[src/rtl/mips_pkg.sv]
// Shared encodings for the MIPS-subset decode stage: opcodes, functs,
// ALU operation codes and the control bundle carried into EX.
package mips_pkg;

  localparam logic [5:0] OP_RTYPE = 6'h00;
  localparam logic [5:0] OP_J     = 6'h02;
  localparam logic [5:0] OP_JAL   = 6'h03;
  localparam logic [5:0] OP_BEQ   = 6'h04;
  localparam logic [5:0] OP_BNE   = 6'h05;
  localparam logic [5:0] OP_ADDI  = 6'h08;
  localparam logic [5:0] OP_SLTI  = 6'h0A;
  localparam logic [5:0] OP_ANDI  = 6'h0C;
  localparam logic [5:0] OP_ORI   = 6'h0D;
  localparam logic [5:0] OP_LUI   = 6'h0F;
  localparam logic [5:0] OP_LW    = 6'h23;
  localparam logic [5:0] OP_SW    = 6'h2B;

  localparam logic [5:0] FN_SLL = 6'h00;
  localparam logic [5:0] FN_SRL = 6'h02;
  localparam logic [5:0] FN_JR  = 6'h08;
  localparam logic [5:0] FN_ADD = 6'h20;
  localparam logic [5:0] FN_SUB = 6'h22;
  localparam logic [5:0] FN_AND = 6'h24;
  localparam logic [5:0] FN_OR  = 6'h25;
  localparam logic [5:0] FN_SLT = 6'h2A;

  localparam int RA_REG_DEFAULT = 31;

  typedef enum logic [3:0] {
    ALU_ADD = 4'd0,
    ALU_SUB = 4'd1,
    ALU_AND = 4'd2,
    ALU_OR  = 4'd3,
    ALU_SLT = 4'd4,
    ALU_SLL = 4'd5,
    ALU_SRL = 4'd6,
    ALU_LUI = 4'd7
  } alu_op_e;

  typedef enum logic [1:0] {IMM_SEXT, IMM_ZEXT, IMM_LUI} imm_kind_e;
  typedef enum logic [1:0] {DEST_RT, DEST_RD, DEST_RA, DEST_NONE} dest_kind_e;

  typedef struct packed {
    logic       reg_write;
    logic       mem_read;
    logic       mem_write;
    logic       mem_to_reg;
    logic       alu_src;
    logic       branch_eq;
    logic       branch_ne;
    logic       jal;
    logic       jr;
    logic [3:0] alu_op;
  } ctrl_t;

endpackage

[src/rtl/mips_control_decode.sv]
// Combinational main decoder: opcode/funct to control bundle, immediate and
// destination selection, rt usage and illegal-instruction flag.
module mips_control_decode
  import mips_pkg::*;
(
  input  logic [5:0]  opcode,
  input  logic [5:0]  funct,
  output ctrl_t       ctrl,
  output imm_kind_e   imm_kind,
  output dest_kind_e  dest_kind,
  output logic        uses_rt,
  output logic        is_jump,
  output logic        illegal
);

  always_comb begin
    ctrl      = '0;
    imm_kind  = IMM_SEXT;
    dest_kind = DEST_RT;
    uses_rt   = 1'b0;
    is_jump   = 1'b0;
    illegal   = 1'b0;
    case (opcode)
      OP_RTYPE: begin
        dest_kind      = DEST_RD;
        uses_rt        = 1'b1;
        ctrl.reg_write = 1'b1;
        case (funct)
          FN_ADD: ctrl.alu_op = ALU_ADD;
          FN_SUB: ctrl.alu_op = ALU_SUB;
          FN_AND: ctrl.alu_op = ALU_AND;
          FN_OR:  ctrl.alu_op = ALU_OR;
          FN_SLT: ctrl.alu_op = ALU_SLT;
          FN_SLL: ctrl.alu_op = ALU_SLL;
          FN_SRL: ctrl.alu_op = ALU_SRL;
          FN_JR: begin
            ctrl.reg_write = 1'b0;
            ctrl.jr        = 1'b1;
          end
          default: begin
            ctrl.reg_write = 1'b0;
            illegal        = 1'b1;
          end
        endcase
      end
      OP_LW: begin
        ctrl.reg_write  = 1'b1;
        ctrl.mem_read   = 1'b1;
        ctrl.mem_to_reg = 1'b1;
        ctrl.alu_src    = 1'b1;
      end
      OP_SW: begin
        ctrl.mem_write = 1'b1;
        ctrl.alu_src   = 1'b1;
        uses_rt        = 1'b1;
      end
      OP_BEQ: begin
        ctrl.branch_eq = 1'b1;
        ctrl.alu_op    = ALU_SUB;
        uses_rt        = 1'b1;
      end
      OP_BNE: begin
        ctrl.branch_ne = 1'b1;
        ctrl.alu_op    = ALU_SUB;
        uses_rt        = 1'b1;
      end
      OP_ADDI: begin
        ctrl.reg_write = 1'b1;
        ctrl.alu_src   = 1'b1;
      end
      OP_ANDI: begin
        ctrl.reg_write = 1'b1;
        ctrl.alu_src   = 1'b1;
        ctrl.alu_op    = ALU_AND;
        imm_kind       = IMM_ZEXT;
      end
      OP_ORI: begin
        ctrl.reg_write = 1'b1;
        ctrl.alu_src   = 1'b1;
        ctrl.alu_op    = ALU_OR;
        imm_kind       = IMM_ZEXT;
      end
      OP_SLTI: begin
        ctrl.reg_write = 1'b1;
        ctrl.alu_src   = 1'b1;
        ctrl.alu_op    = ALU_SLT;
      end
      OP_LUI: begin
        ctrl.reg_write = 1'b1;
        ctrl.alu_src   = 1'b1;
        ctrl.alu_op    = ALU_LUI;
        imm_kind       = IMM_LUI;
      end
      OP_J: begin
        is_jump   = 1'b1;
        dest_kind = DEST_NONE;
      end
      OP_JAL: begin
        is_jump        = 1'b1;
        ctrl.jal       = 1'b1;
        ctrl.reg_write = 1'b1;
        dest_kind      = DEST_RA;
      end
      default: illegal = 1'b1;
    endcase
  end

endmodule

[src/rtl/id_stage_decoder.sv]
// Decode stage: IF/ID register, load-use hazard detection, J/JAL redirect
// and the ID/EX pipeline register feeding EX.
module id_stage_decoder
  import mips_pkg::*;
#(
  parameter int DATA_W = 32,
  parameter int REG_AW = 5,
  parameter int RA_REG = RA_REG_DEFAULT
) (
  input  logic              clk,
  input  logic              rst_n,
  input  logic              if_valid,
  input  logic [DATA_W-1:0] if_instr,
  input  logic [DATA_W-1:0] if_pc_plus1,
  input  logic              flush,
  output logic              stall,
  output logic              redirect,
  output logic [DATA_W-1:0] redirect_pc,
  output logic [REG_AW-1:0] rf_ra1,
  output logic [REG_AW-1:0] rf_ra2,
  input  logic [DATA_W-1:0] rf_rd1,
  input  logic [DATA_W-1:0] rf_rd2,
  output logic              ex_valid,
  output logic [DATA_W-1:0] ex_pc_plus1,
  output logic [DATA_W-1:0] ex_rd1,
  output logic [DATA_W-1:0] ex_rd2,
  output logic [DATA_W-1:0] ex_imm,
  output logic [REG_AW-1:0] ex_rs,
  output logic [REG_AW-1:0] ex_rt,
  output logic [REG_AW-1:0] ex_dest,
  output logic [REG_AW-1:0] ex_shamt,
  output logic              ex_reg_write,
  output logic              ex_mem_read,
  output logic              ex_mem_write,
  output logic              ex_mem_to_reg,
  output logic              ex_alu_src,
  output logic              ex_branch_eq,
  output logic              ex_branch_ne,
  output logic              ex_jal,
  output logic              ex_jr,
  output logic [3:0]        ex_alu_op,
  output logic              err_illegal
);

  typedef struct packed {
    logic              valid;
    logic [DATA_W-1:0] pc1;
    logic [DATA_W-1:0] rd1;
    logic [DATA_W-1:0] rd2;
    logic [DATA_W-1:0] imm;
    logic [REG_AW-1:0] rs;
    logic [REG_AW-1:0] rt;
    logic [REG_AW-1:0] dest;
    logic [REG_AW-1:0] shamt;
    ctrl_t             ctrl;
  } id_ex_t;

  logic [DATA_W-1:0] id_instr_reg;
  logic [DATA_W-1:0] id_pc1_reg;
  logic              id_valid_reg;
  id_ex_t            idex_reg;
  id_ex_t            idex_next;

  ctrl_t             ctrl;
  imm_kind_e         imm_kind;
  dest_kind_e        dest_kind;
  logic              uses_rt;
  logic              is_jump;
  logic              illegal;
  logic [REG_AW-1:0] rs;
  logic [REG_AW-1:0] rt;
  logic [REG_AW-1:0] rd;
  logic [15:0]       imm16;
  logic [REG_AW-1:0] dest;
  logic [DATA_W-1:0] imm;
  logic              issue;

  assign rs    = id_instr_reg[25:21];
  assign rt    = id_instr_reg[20:16];
  assign rd    = id_instr_reg[15:11];
  assign imm16 = id_instr_reg[15:0];

  mips_control_decode u_decode (
    .opcode    (id_instr_reg[31:26]),
    .funct     (id_instr_reg[5:0]),
    .ctrl      (ctrl),
    .imm_kind  (imm_kind),
    .dest_kind (dest_kind),
    .uses_rt   (uses_rt),
    .is_jump   (is_jump),
    .illegal   (illegal)
  );

  always_comb begin
    case (dest_kind)
      DEST_RD:   dest = rd;
      DEST_RA:   dest = REG_AW'(RA_REG);
      DEST_NONE: dest = '0;
      default:   dest = rt;
    endcase
  end

  always_comb begin
    case (imm_kind)
      IMM_ZEXT: imm = {{(DATA_W-16){1'b0}}, imm16};
      IMM_LUI:  imm = {imm16, {(DATA_W-16){1'b0}}};
      default:  imm = {{(DATA_W-16){imm16[15]}}, imm16};
    endcase
  end

  // A load in EX whose result feeds this instruction holds it in ID one cycle.
  assign stall = ~flush & id_valid_reg & idex_reg.valid & idex_reg.ctrl.mem_read &
                 (idex_reg.dest != '0) &
                 ((idex_reg.dest == rs) | (uses_rt & (idex_reg.dest == rt)));

  assign redirect    = id_valid_reg & is_jump & ~stall & ~flush;
  assign redirect_pc = {id_pc1_reg[DATA_W-1:26], id_instr_reg[25:0]};
  assign rf_ra1      = rs;
  assign rf_ra2      = rt;
  assign issue       = id_valid_reg & ~flush & ~stall & ~illegal;

  always_comb begin
    idex_next = '0;
    if (issue) begin
      idex_next.valid          = 1'b1;
      idex_next.pc1            = id_pc1_reg;
      idex_next.rd1            = rf_rd1;
      idex_next.rd2            = rf_rd2;
      idex_next.imm            = imm;
      idex_next.rs             = rs;
      idex_next.rt             = rt;
      idex_next.dest           = dest;
      idex_next.shamt          = id_instr_reg[10:6];
      idex_next.ctrl           = ctrl;
      idex_next.ctrl.reg_write = ctrl.reg_write & (dest != '0);
    end
  end

  always_ff @(posedge clk or negedge rst_n) begin
    if (!rst_n) begin
      id_instr_reg <= '0;
      id_pc1_reg   <= '0;
      id_valid_reg <= 1'b0;
    end else if (flush || redirect) begin
      id_valid_reg <= 1'b0;
    end else if (!stall) begin
      id_instr_reg <= if_instr;
      id_pc1_reg   <= if_pc_plus1;
      id_valid_reg <= if_valid;
    end
  end

  always_ff @(posedge clk or negedge rst_n) begin
    if (!rst_n) begin
      idex_reg    <= '0;
      err_illegal <= 1'b0;
    end else begin
      idex_reg    <= idex_next;
      err_illegal <= id_valid_reg & illegal & ~flush & ~stall;
    end
  end

  assign ex_valid      = idex_reg.valid;
  assign ex_pc_plus1   = idex_reg.pc1;
  assign ex_rd1        = idex_reg.rd1;
  assign ex_rd2        = idex_reg.rd2;
  assign ex_imm        = idex_reg.imm;
  assign ex_rs         = idex_reg.rs;
  assign ex_rt         = idex_reg.rt;
  assign ex_dest       = idex_reg.dest;
  assign ex_shamt      = idex_reg.shamt;
  assign ex_reg_write  = idex_reg.ctrl.reg_write;
  assign ex_mem_read   = idex_reg.ctrl.mem_read;
  assign ex_mem_write  = idex_reg.ctrl.mem_write;
  assign ex_mem_to_reg = idex_reg.ctrl.mem_to_reg;
  assign ex_alu_src    = idex_reg.ctrl.alu_src;
  assign ex_branch_eq  = idex_reg.ctrl.branch_eq;
  assign ex_branch_ne  = idex_reg.ctrl.branch_ne;
  assign ex_jal        = idex_reg.ctrl.jal;
  assign ex_jr         = idex_reg.ctrl.jr;
  assign ex_alu_op     = idex_reg.ctrl.alu_op;

endmodule

[config.mk]
export PLATFORM = asap7
export DESIGN_NAME = id_stage_decoder
export DESIGN_NICKNAME = d
export VERILOG_FILES = /design/src/rtl/mips_pkg.sv /design/src/rtl/mips_control_decode.sv /design/src/rtl/id_stage_decoder.sv
export SDC_FILE = /design/constraint.sdc
export NUM_CORES = 1
export LEC_CHECK = 0
export BUFFER_PORTS_ARGS = -buffer_cell BUFx2_ASAP7_75t_R
export CAP_MARGIN = 40
export CORE_MARGIN = 1
export CORE_UTILIZATION = 50
export CORNER = BC
export DETAILED_ROUTE_END_ITERATION = 8
export PLACE_DENSITY = 0.78
export SLEW_MARGIN = 20
export SYNTH_ARGS = -nofsm -noshare
export SYNTH_HDL_FRONTEND = slang
export SYNTH_SLANG_ARGS = --single-unit
export TNS_END_PERCENT = 50
[constraint.sdc]
# times in ps, capacitances in fF
create_clock -name clk -period 550 [get_ports clk]
set_clock_uncertainty 5 [all_clocks]
set_input_delay 165 -clock clk [delete_from_list [all_inputs] [get_ports clk]]
set_output_delay 165 -clock clk [all_outputs]
set_load 5 [all_outputs]
======== Word level (Yosys, flattened, before mapping) ========
Cells that the tools add are included.
word-level totals
  register bits after elaboration ......... 228
  bits of input ports ..................... 132
  output and inout port bits .............. 207
operators by class
  bitwise logic cells ..................... 20
  muxes and demuxes ....................... 23
  equality and inequality tests ........... 26
  reduce and logical (&&, ||, !) cells .... 15
operators by type and width
  operator              number
  $mux W162             1
  $pmux W32 S2          1
  $eq A6 B6 Y1 const B  7
  $eq A6 B4 Y1 const B  6
  $pmux W3 S6           2
  $reduce_or A7 Y1      3
  $eq A6 B2 Y1 const B  3
  $and A1 B1 Y1         15
  $pmux W5 S3           1
  $mux W1               14
  $eq A6 B3 Y1 const B  2
  $logic_not A6 Y1      2
  $reduce_or A11 Y1     1
  $eq A5 B5 Y1          2
  $reduce_bool A5 Y1    2
  $reduce_or A8 Y1      1
  $eq A2 B2 Y1 const B  3
  $pmux W2 S3           1
  $reduce_or A2 Y1      3
  $eq A2 B1 Y1 const B  2
  $not A1 Y1            4
  $pmux W1 S2           2
  $pmux W2 S2           1
  $reduce_or A4 Y1      1
  other kinds (4)       4

======== Longest topological paths before layout ========
Gate-level depths: netlist of run 1.
  word-level depth ........................ 12
  gate-level depth with buffers ........... 10
  mapped depth without buffers ............ 7

======== Modules after synthesis ========
A second synthesis of run 1 with hierarchy kept.
unflattened totals
  cell total of the unflattened synthesis .. 976
  area, all modules ....................... 144.152 µm²
modules (own cells, without submodules)
  module               sequential area each (µm²)  instances  cells an instance  area each (µm²)
  id_stage_decoder     86.430                      1          902                137.402
  mips_control_decode  0.000                       1          74                 6.751

======== Worst setup path before layout of run 1 ========
Ideal clock, no wire load.
  path kind ............................... input to output
  start ................................... input flush
  end ..................................... output stall
  slack ................................... 117.2 ps
  path buffers ............................ 1
  arrival time ............................ 262.8 ps
  data required time ...................... 380.0 ps
  cell stages on the path ................. 5
  path through ............................ NOR2x1 -> AND4x1 -> NAND2x1 -> INVx2 -> BUFx2
between the ends
  longest elaborated chain between the ends .. 6
ends and longest elaborated chain
  element                     line                     RTL
  from (decl)                 id_stage_decoder.sv:15   input logic flush,
  $not A1 Y1                  id_stage_decoder.sv:112  assign stall = ~flush & id_valid_reg & idex_reg.valid & idex_reg.ctrl.mem_read &
  $and A1 B1 Y1 (4 in a row)  id_stage_decoder.sv:112
  $and A1 B1 Y1               id_stage_decoder.sv:113  (idex_reg.dest != '0) &
  to (decl)                   id_stage_decoder.sv:16   output logic stall,
Every way passes these cells.

======== Final worst setup path of run 1 ========
  start ................................... register id_instr_reg[27]
  end ..................................... output redirect
between the ends
  longest elaborated chain between the ends .. 9
  elaborated cells on any way between the ends .. 17
ends and longest elaborated chain
  element                                     line                       RTL
  from (decl)                                 id_stage_decoder.sv:58     logic [DATA_W-1:0] id_instr_reg;
  from (signal assigned)                      id_stage_decoder.sv:147    id_instr_reg <= if_instr;
  $eq A6 B6 Y1, or another cell as far along  mips_control_decode.sv:23  case (opcode)
  $reduce_or A4 Y1 (no source line)           -
  $mux W1                                     mips_control_decode.sv:23
  $and A1 B1 Y1                               id_stage_decoder.sv:114    ((idex_reg.dest == rs) | (uses_rt & (idex_reg.dest == rt)));
  $or A1 B1 Y1                                id_stage_decoder.sv:114
  $and A1 B1 Y1                               id_stage_decoder.sv:113
  $not A1 Y1 (no source line)                 -
  $and A1 B1 Y1 (*) (2 in a row)              id_stage_decoder.sv:116    assign redirect = id_valid_reg & is_jump & ~stall & ~flush;
  to (decl)                                   id_stage_decoder.sv:17     output logic redirect,
Mark *: on every way between the ends. The rest lies on a longest branch, timed or not.

==> results of run 1 <==
==> worst min-delay path by stage <==
| stage | startpoint | end | slack, ps | depth (start not counted) |
|---|---|---|---|---|
| global placement | id_pc1_reg[30] | id_pc1_reg[30] | 34 | 1 |
| CTS | id_pc1_reg[31] | id_pc1_reg[31] | 34 | 1 |
| finish | id_pc1_reg[31] | id_pc1_reg[31] | 34 | 1 |
| global route | id_pc1_reg[6] | ex_pc_plus1[6] | 35 | 1 |
| detailed placement | id_pc1_reg[31] | id_pc1_reg[31] | 34 | 1 |
| floorplan | id_pc1_reg[26] | id_pc1_reg[26] | 32 | 1 |
==> final cells by class <==
cell class	instances	share of cell area, %
clock buffers	42	3.368
clock inverters	1	0.03916
inverters	204	4.856
multi-input cells	392	23.86
flip-flops and latches	226	46.02
well taps	126	1.974
tie cells	227	5.334
repair buffers	354	14.55
==> cell usage in the layout, fill, tap and decap left out, types with 22 or more instances in the layout <==
| cell type | Yosys | final |
|---|---|---|
| OAI22x1 | 63 | 63 |
| INVx1 | 197 | 197 |
| AND2x4 | 70 | 70 |
| OA21x2 | 28 | 28 |
| DFFASRHQNx1 | 226 | 226 |
| TIEHIx1 | 1 | 226 |
| AND3x1 | 30 | 30 |
| NAND2x1 | 70 | 70 |
| NOR2x1 | 53 | 53 |
| BUFx8 | 0 | 29 |
| AND2x2 | 22 | 22 |
| BUFx2 | 63 | 345 |
==> routing by layer <==
metal  vias to the layer above  GRT usage [%]  wire length, µm
M1                        3525              -                -
M2                        5044          21.71              991
M3                         713          19.31             1407
M4                         196          3.982              453
M5                           0          3.740              198
M6                           0              0                0
M7                           -              0                0
==> synth_stat cells, types with 3 or more instances <==
library cell	instances
BUFx12f	8
OA21x2	28
BUFx2	63
AND2x2	22
INVx2	6
OAI22x1	63
XNOR2x2	11
BUFx3	8
DFFASRHQNx1	226
BUFx4f	13
OR5x1	3
NAND2x1	70
AND4x1	11
AND2x4	70
OAI21x1	5
NOR2x1	53
INVx1	197
BUFx6f	5
AO21x1	13
OR3x1	3
AND3x1	30
==> power by group <==
part           switching [mW]  internal [mW]  total, mW  leakage (nW)
clock                   0.207          0.284      0.491          5.31
combinational           0.127         0.0824      0.209          57.5
sequential             0.0282          0.415      0.443          23.6
==> metrics by stage <==
step           hold WS, ps  cell area, µm²  instances
6_report             34.00           186.1       1572
3_5_place_dp         33.85           179.0       1526
3_3_place_gp         33.57           178.6       1525
4_1_cts              34.08           185.3       1569
2_1_floorplan        32.40           158.7       1146
5_1_grt              35.35           186.1       1572
==> logic make-up after synthesis <==
group / after synthesis / share of synthesized area [%]
AND/OR/NAND/NOR: 265 / 18.64
other: 2 / 0.05877
buffers and inverters: 301 / 12.55
AO/OA/AOI/OAI: 116 / 10.01
XOR/XNOR: 11 / 1.185
flip-flops: 226 / 57.56
==> run summary, run 1 <==
outcome - finished, final reports clean
# clock sinks - 226
top-area cell type share of the netlist area - 57.56%
fin crit period - 481.8 ps
crit path cell chain - INVx1 -> AND3x1 -> AO32x1 -> AO21x1 -> NAND2x1 -> AND3x1 -> BUFx2
Worst-Margin Slew - 170.3 ps
unrepaired setup endpoints after global routing - no
Clock transition at path regs - 11 ps
Main synth FF type - DFFASRHQNx1
Max-cap violations - 0
Post-DP HPWL - 2289 µm
max-slew violations - 0
full die area - 370.7 µm²
start of the worst register-to-register path - id_instr_reg[27]
Clock Root Buffer - BUFx4
Die Ht - 19.25 µm
final worst slack - 68.21 ps
Fmax - 2076 MHz
maximum fanout along the worst path - 11
gpl congestion - 0.5802
synth top area cells - DFFASRHQNx1 58%, AND2x4 6.9%, OAI22x1 6.2%, INVx1 5.8%, NAND2x1 4.1%
largest area contributor in the netlist - DFFASRHQNx1
Detailed Route WL - 3051 µm
total grt overflow - 0
postcts setup bufs - 0
ys async rst share - 100.0%
Setup crit start - id_instr_reg[27]
CP max stage cell - DFFASRHQNx1
Max clock buf depth - 3
R2R depth - 9
crit path capture - redirect
vias - 9478
CP top delay family - flip-flops
die width - 19.25 µm
largest net degree at the start of global routing - 108
Area growth, synth to finish - 25.06%
Multi-input gate area - 44.41 µm²
sequential-to-total area share from yosys stat - 57.56%
core area - 293.0 µm²
share of cells above drive strength 1 - 37.28%
row count - 63
TritonCTS buffer count - 27
mean post-synth cell area - 0.1616 µm²
fin util - 63.53%
vias in the first global route - 9086
htree depth - 1
Clock Latency Late Sink - 73 ps
number of port buffers - 337
Initial Util - 50.80%
dpl ws - 105.0 ps
period utilization - 87.60%
count of final setup violators - 0
fillers - 1444
Arr. time, crit path - 312 ps
# DRC - 0
I/O pin count - 339
distinct cell type count after synthesis - 34
first-pass GRT wire length - 4699 µm
Crit Reg-Reg Endpoint - ex_rd1[4]
CP Class - reg2out
R2R setup slack - 200 ps
post-DR wirelength/cell - 1.941 µm
n_diodes - 0
Gates resized, CTS repair - 0
pwr dens - 6144 mW/mm²
Post-Syn Area - 148.8 µm²
Critical Path End Type - output pin
Req. time, crit path - 380 ps
FF+latch count, synth - 226
1st-pass router iterations - 4
Rel. slew slack - 46.78%
LEAKAGE - 86.44 nW
First DRT Iteration DRCs - 251
Crit path depth - 7
All-Layer GR Usage - 9.832%
Final ANT Viol Nets - 0
Yosys warning count - 1
Cells after Synth - 921
Hold Crit Class - reg2reg
overall power - 1.144 mW
TNS Setup - 0 ps
FF+latch area - 85.67 µm²
CTS tree - built
Most common cell on crit path - AND3x1
Worst Path Buf+Inv - 2
Vias/cell - 6.029
final hold violations - 0
critical path startpoint category - flop
largest stage delay on the critical path - 66 ps
Post-CTS Hold Buffers - 0
Total Nets Final - 1564
maximum vdd drop - 2.256 mV
Note: power is estimated with default switching activity, not from simulation.
==> run 2, diff against run 1 <==
--- a/config.mk
+++ b/config.mk
@@ -5,13 +5,14 @@
 export SDC_FILE = /design/constraint.sdc
 export NUM_CORES = 1
 export LEC_CHECK = 0
-export BUFFER_PORTS_ARGS = -buffer_cell BUFx2_ASAP7_75t_R
 export CAP_MARGIN = 40
 export CORE_MARGIN = 1
 export CORE_UTILIZATION = 50
 export CORNER = BC
+export CTS_BUF_LIST = BUFx2_ASAP7_75t_R BUFx4_ASAP7_75t_R BUFx8_ASAP7_75t_R
 export DETAILED_ROUTE_END_ITERATION = 8
-export PLACE_DENSITY = 0.78
+export DONT_BUFFER_PORTS = 1
+export PLACE_DENSITY = 0.68
 export SLEW_MARGIN = 20
 export SYNTH_ARGS = -nofsm -noshare
 export SYNTH_HDL_FRONTEND = slang
==> run summary, run 2 (synthesized netlist as in run 1, its figures left out) <==
largest stage delay on the critical path - 68 ps (about the same)
largest net degree at the start of global routing - 227 (+110%)
Worst Path Buf+Inv - 1 (-1)
Critical Path End Type - output pin
htree depth - 1 (unchanged)
Total Nets Final - 1224 (-22%)
total grt overflow - 0 (unchanged)
post-DR wirelength/cell - 2.309 µm (+19%)
CP max stage cell - DFFASRHQNx1
All-Layer GR Usage - 9.067% (-0.77 points)
# DRC - 0 (unchanged)
CP Class - reg2out
final instance area - 161.2 µm² (-13%)
gpl congestion - 0.5700 (-1.8%)
Crit path depth - 6 (-1)
first-pass GRT wire length - 4260 µm (-9.3%)
fin util - 55.02% (-8.5 points)
outcome - finished, final reports clean
final worst slack - 71.99 ps (+3.776 ps)
n_diodes - 0 (unchanged)
Post-DP HPWL - 2048 µm (-11%)
maximum vdd drop - 2.305 mV (+2.2%)
critical path startpoint category - flop
DP Area - 154.3 µm² (-14%)
Worst-Margin Slew - 210.9 ps (+40.63 ps)
WHS Path Cells - 1 (unchanged)
Clock Root Buffer - BUFx4
Area growth, synth to finish - 8.307%
vias in the first global route - 7765 (-15%)
LEAKAGE - 67.49 nW (-22%)
number of port buffers - 0 (-100%)
unrepaired setup endpoints after global routing - no
CP top delay family - simple AND/OR/NAND/NOR gates
crit path cell chain - INVx1 -> AND3x1 -> AO32x1 -> AO21x1 -> NAND2x1 -> AND3x1
vias - 8140 (-14%)
Clock transition at path regs - 13 ps (about the same)
Initial Util - 50.80% (unchanged)
Hold Crit Class - reg2reg
TritonCTS buffer count - 26 (-3.7%)
count of final setup violators - 0 (unchanged)
postcts setup bufs - 0 (unchanged)
1st-pass router iterations - 4 (unchanged)
Arr. time, crit path - 308 ps (-4 ps)
max-slew violations - 0 (unchanged)
Detailed Route WL - 2852 µm (-6.5%)
Rel. slew slack - 34.08% (-13 points)
period utilization - 86.91% (-0.69 points)
Max-cap violations - 0 (unchanged)
fin crit period - 478.0 ps (-3.775 ps)
dpl ws - 132.1 ps (+27.03 ps)
Max clock buf depth - 3 (unchanged)
core area - 293.0 µm² (unchanged)
die width - 19.25 µm (unchanged)
Clock Latency Late Sink - 73 ps (about the same)
overall power - 1.087 mW (-4.9%)
Most common cell on crit path - AND3x1
Die Ht - 19.25 µm (unchanged)
Post-CTS Hold Buffers - 0 (unchanged)
most frequent cells in the layout - 226 x DFFASRHQNx1, 226 x TIEHIx1, 197 x INVx1
R2R depth - 8 (-1)
share of cells above drive strength 1 - 18.21% (-19 points)
row count - 63 (unchanged)
final hold violations - 0 (unchanged)
Req. time, crit path - 380 ps (about the same)
Fmax - 2092 MHz (+0.79%)
maximum fanout along the worst path - 11 (unchanged)
I/O pin count - 339 (unchanged)
First DRT Iteration DRCs - 242 (-3.6%)
TNS Setup - 0 ps (unchanged)
CTS tree - built
pwr dens - 6743 mW/mm² (+9.8%)
Vias/cell - 6.591 (+9.3%)
# clock sinks - 226 (unchanged)
Final ANT Viol Nets - 0 (unchanged)
full die area - 370.7 µm² (unchanged)
Gates resized, CTS repair - 0 (unchanged)
[run 2: where the power goes]
| part | internal, mW | leakage, nW | switching (mW) |
|---|---|---|---|
| logic | 0.0504 | 38.7 | 0.106 |
| registers | 0.415 | 23.6 | 0.0282 |
| clock network | 0.277 | 5.19 | 0.210 |
[run 2: final timing paths]
check / startpoint / to / slack, ps
worst max-delay path: id_instr_reg[27] / redirect / 72
worst min-delay path: id_pc1_reg[9] / ex_pc_plus1[9] / 34
worst max register to register: id_instr_reg[27] / id_instr_reg[0] / 213
worst min register to register: id_pc1_reg[9] / ex_pc_plus1[9] / 34
max in group asynchronous: rst_n / ex_branch_eq / 347
min in group asynchronous: rst_n / ex_pc_plus1[18] / 69
[run 2: area by class of cell]
cell class                 count  area (µm²)
fill                        1447       131.8
sequential                   226       85.67
multi-input combinational    392       44.41
tie                          227       9.929
inverter                     204       9.040
clock buffer                  43       6.182
tap                          126       3.674
timing repair buffer          15       2.187
clock inverter                 2      0.1166
[run 2: per-layer routing]
| metal | wire length, µm | vias up | GRT usage [%] |
|---|---|---|---|
| M1 | - | 2848 | - |
| M6 | 0 | 0 | 0 |
| M2 | 925 | 4439 | 19.18 |
| M3 | 1256 | 628 | 17.12 |
| M7 | 0 | - | 0 |
| M5 | 227 | 0 | 3.975 |
| M4 | 443 | 225 | 4.933 |
[run 2: stage by stage]
stage,instances,hold WS (ps)
detailed placement,1188,33.83
floorplan,1146,32.40
CTS,1233,34.08
global route,1235,35.45
global placement,1187,33.54
finish,1235,34.31
==> run 3, diff against run 2 <==
--- a/config.mk
+++ b/config.mk
@@ -7,12 +7,12 @@
 export LEC_CHECK = 0
 export CAP_MARGIN = 40
 export CORE_MARGIN = 1
-export CORE_UTILIZATION = 50
+export CORE_UTILIZATION = 55
 export CORNER = BC
 export CTS_BUF_LIST = BUFx2_ASAP7_75t_R BUFx4_ASAP7_75t_R BUFx8_ASAP7_75t_R
 export DETAILED_ROUTE_END_ITERATION = 8
 export DONT_BUFFER_PORTS = 1
-export PLACE_DENSITY = 0.68
+export PLACE_DENSITY = 0.73
 export SLEW_MARGIN = 20
 export SYNTH_ARGS = -nofsm -noshare
 export SYNTH_HDL_FRONTEND = slang
==> run summary, run 3 (synthesized netlist as in run 1, its figures left out) <==
TNS Setup - 0 ps (unchanged)
Clock transition at path regs - 12 ps (about the same)
row count - 60 (-4.8%)
Hold Crit Class - reg2reg
max-slew violations - 0 (unchanged)
Rel. slew slack - 25.62% (-8.5 points)
I/O pin count - 339 (unchanged)
CP top delay family - simple AND/OR/NAND/NOR gates
Fmax - 2111 MHz (+0.91%)
count of final setup violators - 0 (unchanged)
largest stage delay on the critical path - 67 ps (about the same)
unrepaired setup endpoints after global routing - no
Post-Place Cells - 1179 (-0.76%)
Req. time, crit path - 380 ps (about the same)
All-Layer GR Usage - 9.630% (+0.56 points)
die width - 18.45 µm (-4.2%)
full die area - 340.4 µm² (-8.2%)
n_diodes - 0 (unchanged)
Most common cell on crit path - AND3x1
Clock Root Buffer - BUFx4
crit path cell chain - INVx1 -> AND3x1 -> AO32x1 -> AO21x1 -> NAND2x1 -> AND3x1
final instance area - 161.6 µm² (+0.25%)
maximum fanout along the worst path - 11 (unchanged)
Max-cap violations - 0 (unchanged)
maximum vdd drop - 4.222 mV (+83%)
total grt overflow - 0 (unchanged)
Gates resized, CTS repair - 0 (unchanged)
LEAKAGE - 67.73 nW (+0.35%)
1st-pass router iterations - 4 (unchanged)
Worst-Margin Slew - 238.0 ps (+27.09 ps)
Detailed Route WL - 2807 µm (-1.6%)
Clock Latency Late Sink - 72 ps (about the same)
Post-CTS Hold Buffers - 0 (unchanged)
dpl ws - 132.2 ps (+0.1270 ps)
share of cells above drive strength 1 - 18.07% (-0.15 points)
start of the worst register-to-register path - id_instr_reg[27]
Die Ht - 18.45 µm (-4.2%)
DP Area - 153.9 µm² (-0.25%)
fin crit period - 473.7 ps (-4.328 ps)
core area - 265.9 µm² (-9.2%)
first-pass GRT wire length - 4237 µm (-0.54%)
postcts setup bufs - 0 (unchanged)
Area growth, synth to finish - 8.581%
vias - 8103 (-0.45%)
final worst slack - 76.32 ps (+4.328 ps)
fillers - 1295 (-11%)
most frequent cells in the layout - 226 x DFFASRHQNx1, 226 x TIEHIx1, 197 x INVx1
final hold violations - 0 (unchanged)
Initial Util - 55.97% (+5.2 points)
CP Class - reg2out
overall power - 1.131 mW (+4.1%)
fin util - 60.77% (+5.8 points)
largest net degree at the start of global routing - 227 (unchanged)
Post-DP HPWL - 2014 µm (-1.7%)
Vias/cell - 6.604 (+0.19%)
# DRC - 0 (unchanged)
vias in the first global route - 7665 (-1.3%)
number of port buffers - 0 (unchanged)
critical path startpoint category - flop
Finished Layout Cells - 1227 (-0.65%)
Critical Path End Type - output pin
Arr. time, crit path - 304 ps (-4 ps)
outcome - finished, final reports clean
period utilization - 86.12% (-0.79 points)
Setup crit start - id_instr_reg[27]
Worst Path Buf+Inv - 1 (unchanged)
CP max stage cell - DFFASRHQNx1
hold_ws - 34.18 ps (-0.1369 ps)
pwr dens - 6999 mW/mm² (+3.8%)
# clock sinks - 226 (unchanged)
gpl congestion - 0.5603 (-1.7%)
First DRT Iteration DRCs - 214 (-12%)
post-DR wirelength/cell - 2.288 µm (-0.94%)
Total Nets Final - 1221 (-0.25%)
hold_sp - id_pc1_reg[30]
CTS tree - built
Final ANT Viol Nets - 0 (unchanged)
Max clock buf depth - 3 (unchanged)
TritonCTS buffer count - 26 (unchanged)
htree depth - 1 (unchanged)
==> run 3: where the power goes <==
| part | leakage, nW | internal, mW | switching [mW] |
|---|---|---|---|
| combinational | 38.2 | 0.0510 | 0.112 |
| clock | 5.88 | 0.311 | 0.214 |
| sequential | 23.6 | 0.415 | 0.0284 |
==> run 3: final timing paths <==
check / slack (ps) / depth (start not counted) / to
max: 76 / 6 / redirect
min: 34 / 1 / id_pc1_reg[30]
max reg2reg: 193 / 8 / ex_rd2[3]
min reg2reg: 34 / 1 / id_pc1_reg[30]
max in group asynchronous: 335 / 2 / ex_imm[8]
min in group asynchronous: 68 / 0 / id_pc1_reg[21]
==> run 3: final cells by class <==
cell class	instances	area (µm²)	share of cell area, %
multi-input cells	392	44.41	27.48
clock buffers	42	6.721	4.159
flip-flops and latches	226	85.67	53.01
well taps	120	3.499	2.165
inverters	204	9.040	5.593
clock inverters	4	0.2479	0.1534
tie cells	227	9.929	6.143
repair buffers	12	2.100	1.299
==> run 3: metal layers <==
metal	routed length (µm)	GRT usage [%]	vias up
M1	-	-	2843
M2	891	20.43	4409
M3	1252	18.03	641
M4	430	4.939	208
M5	232	4.771	2
M6	0	0	0
M7	0	0	-
==> run 3: worst reg2reg max path: stages, from the launching register on <==
cell and delay (ps):
DFFASRHQNx1 67, INVx1 45, AND3x1 31, AO32x1 21, AO21x1 22, AO211x2 29, INVx3 21, BUFx6f 66
AND2x4 46
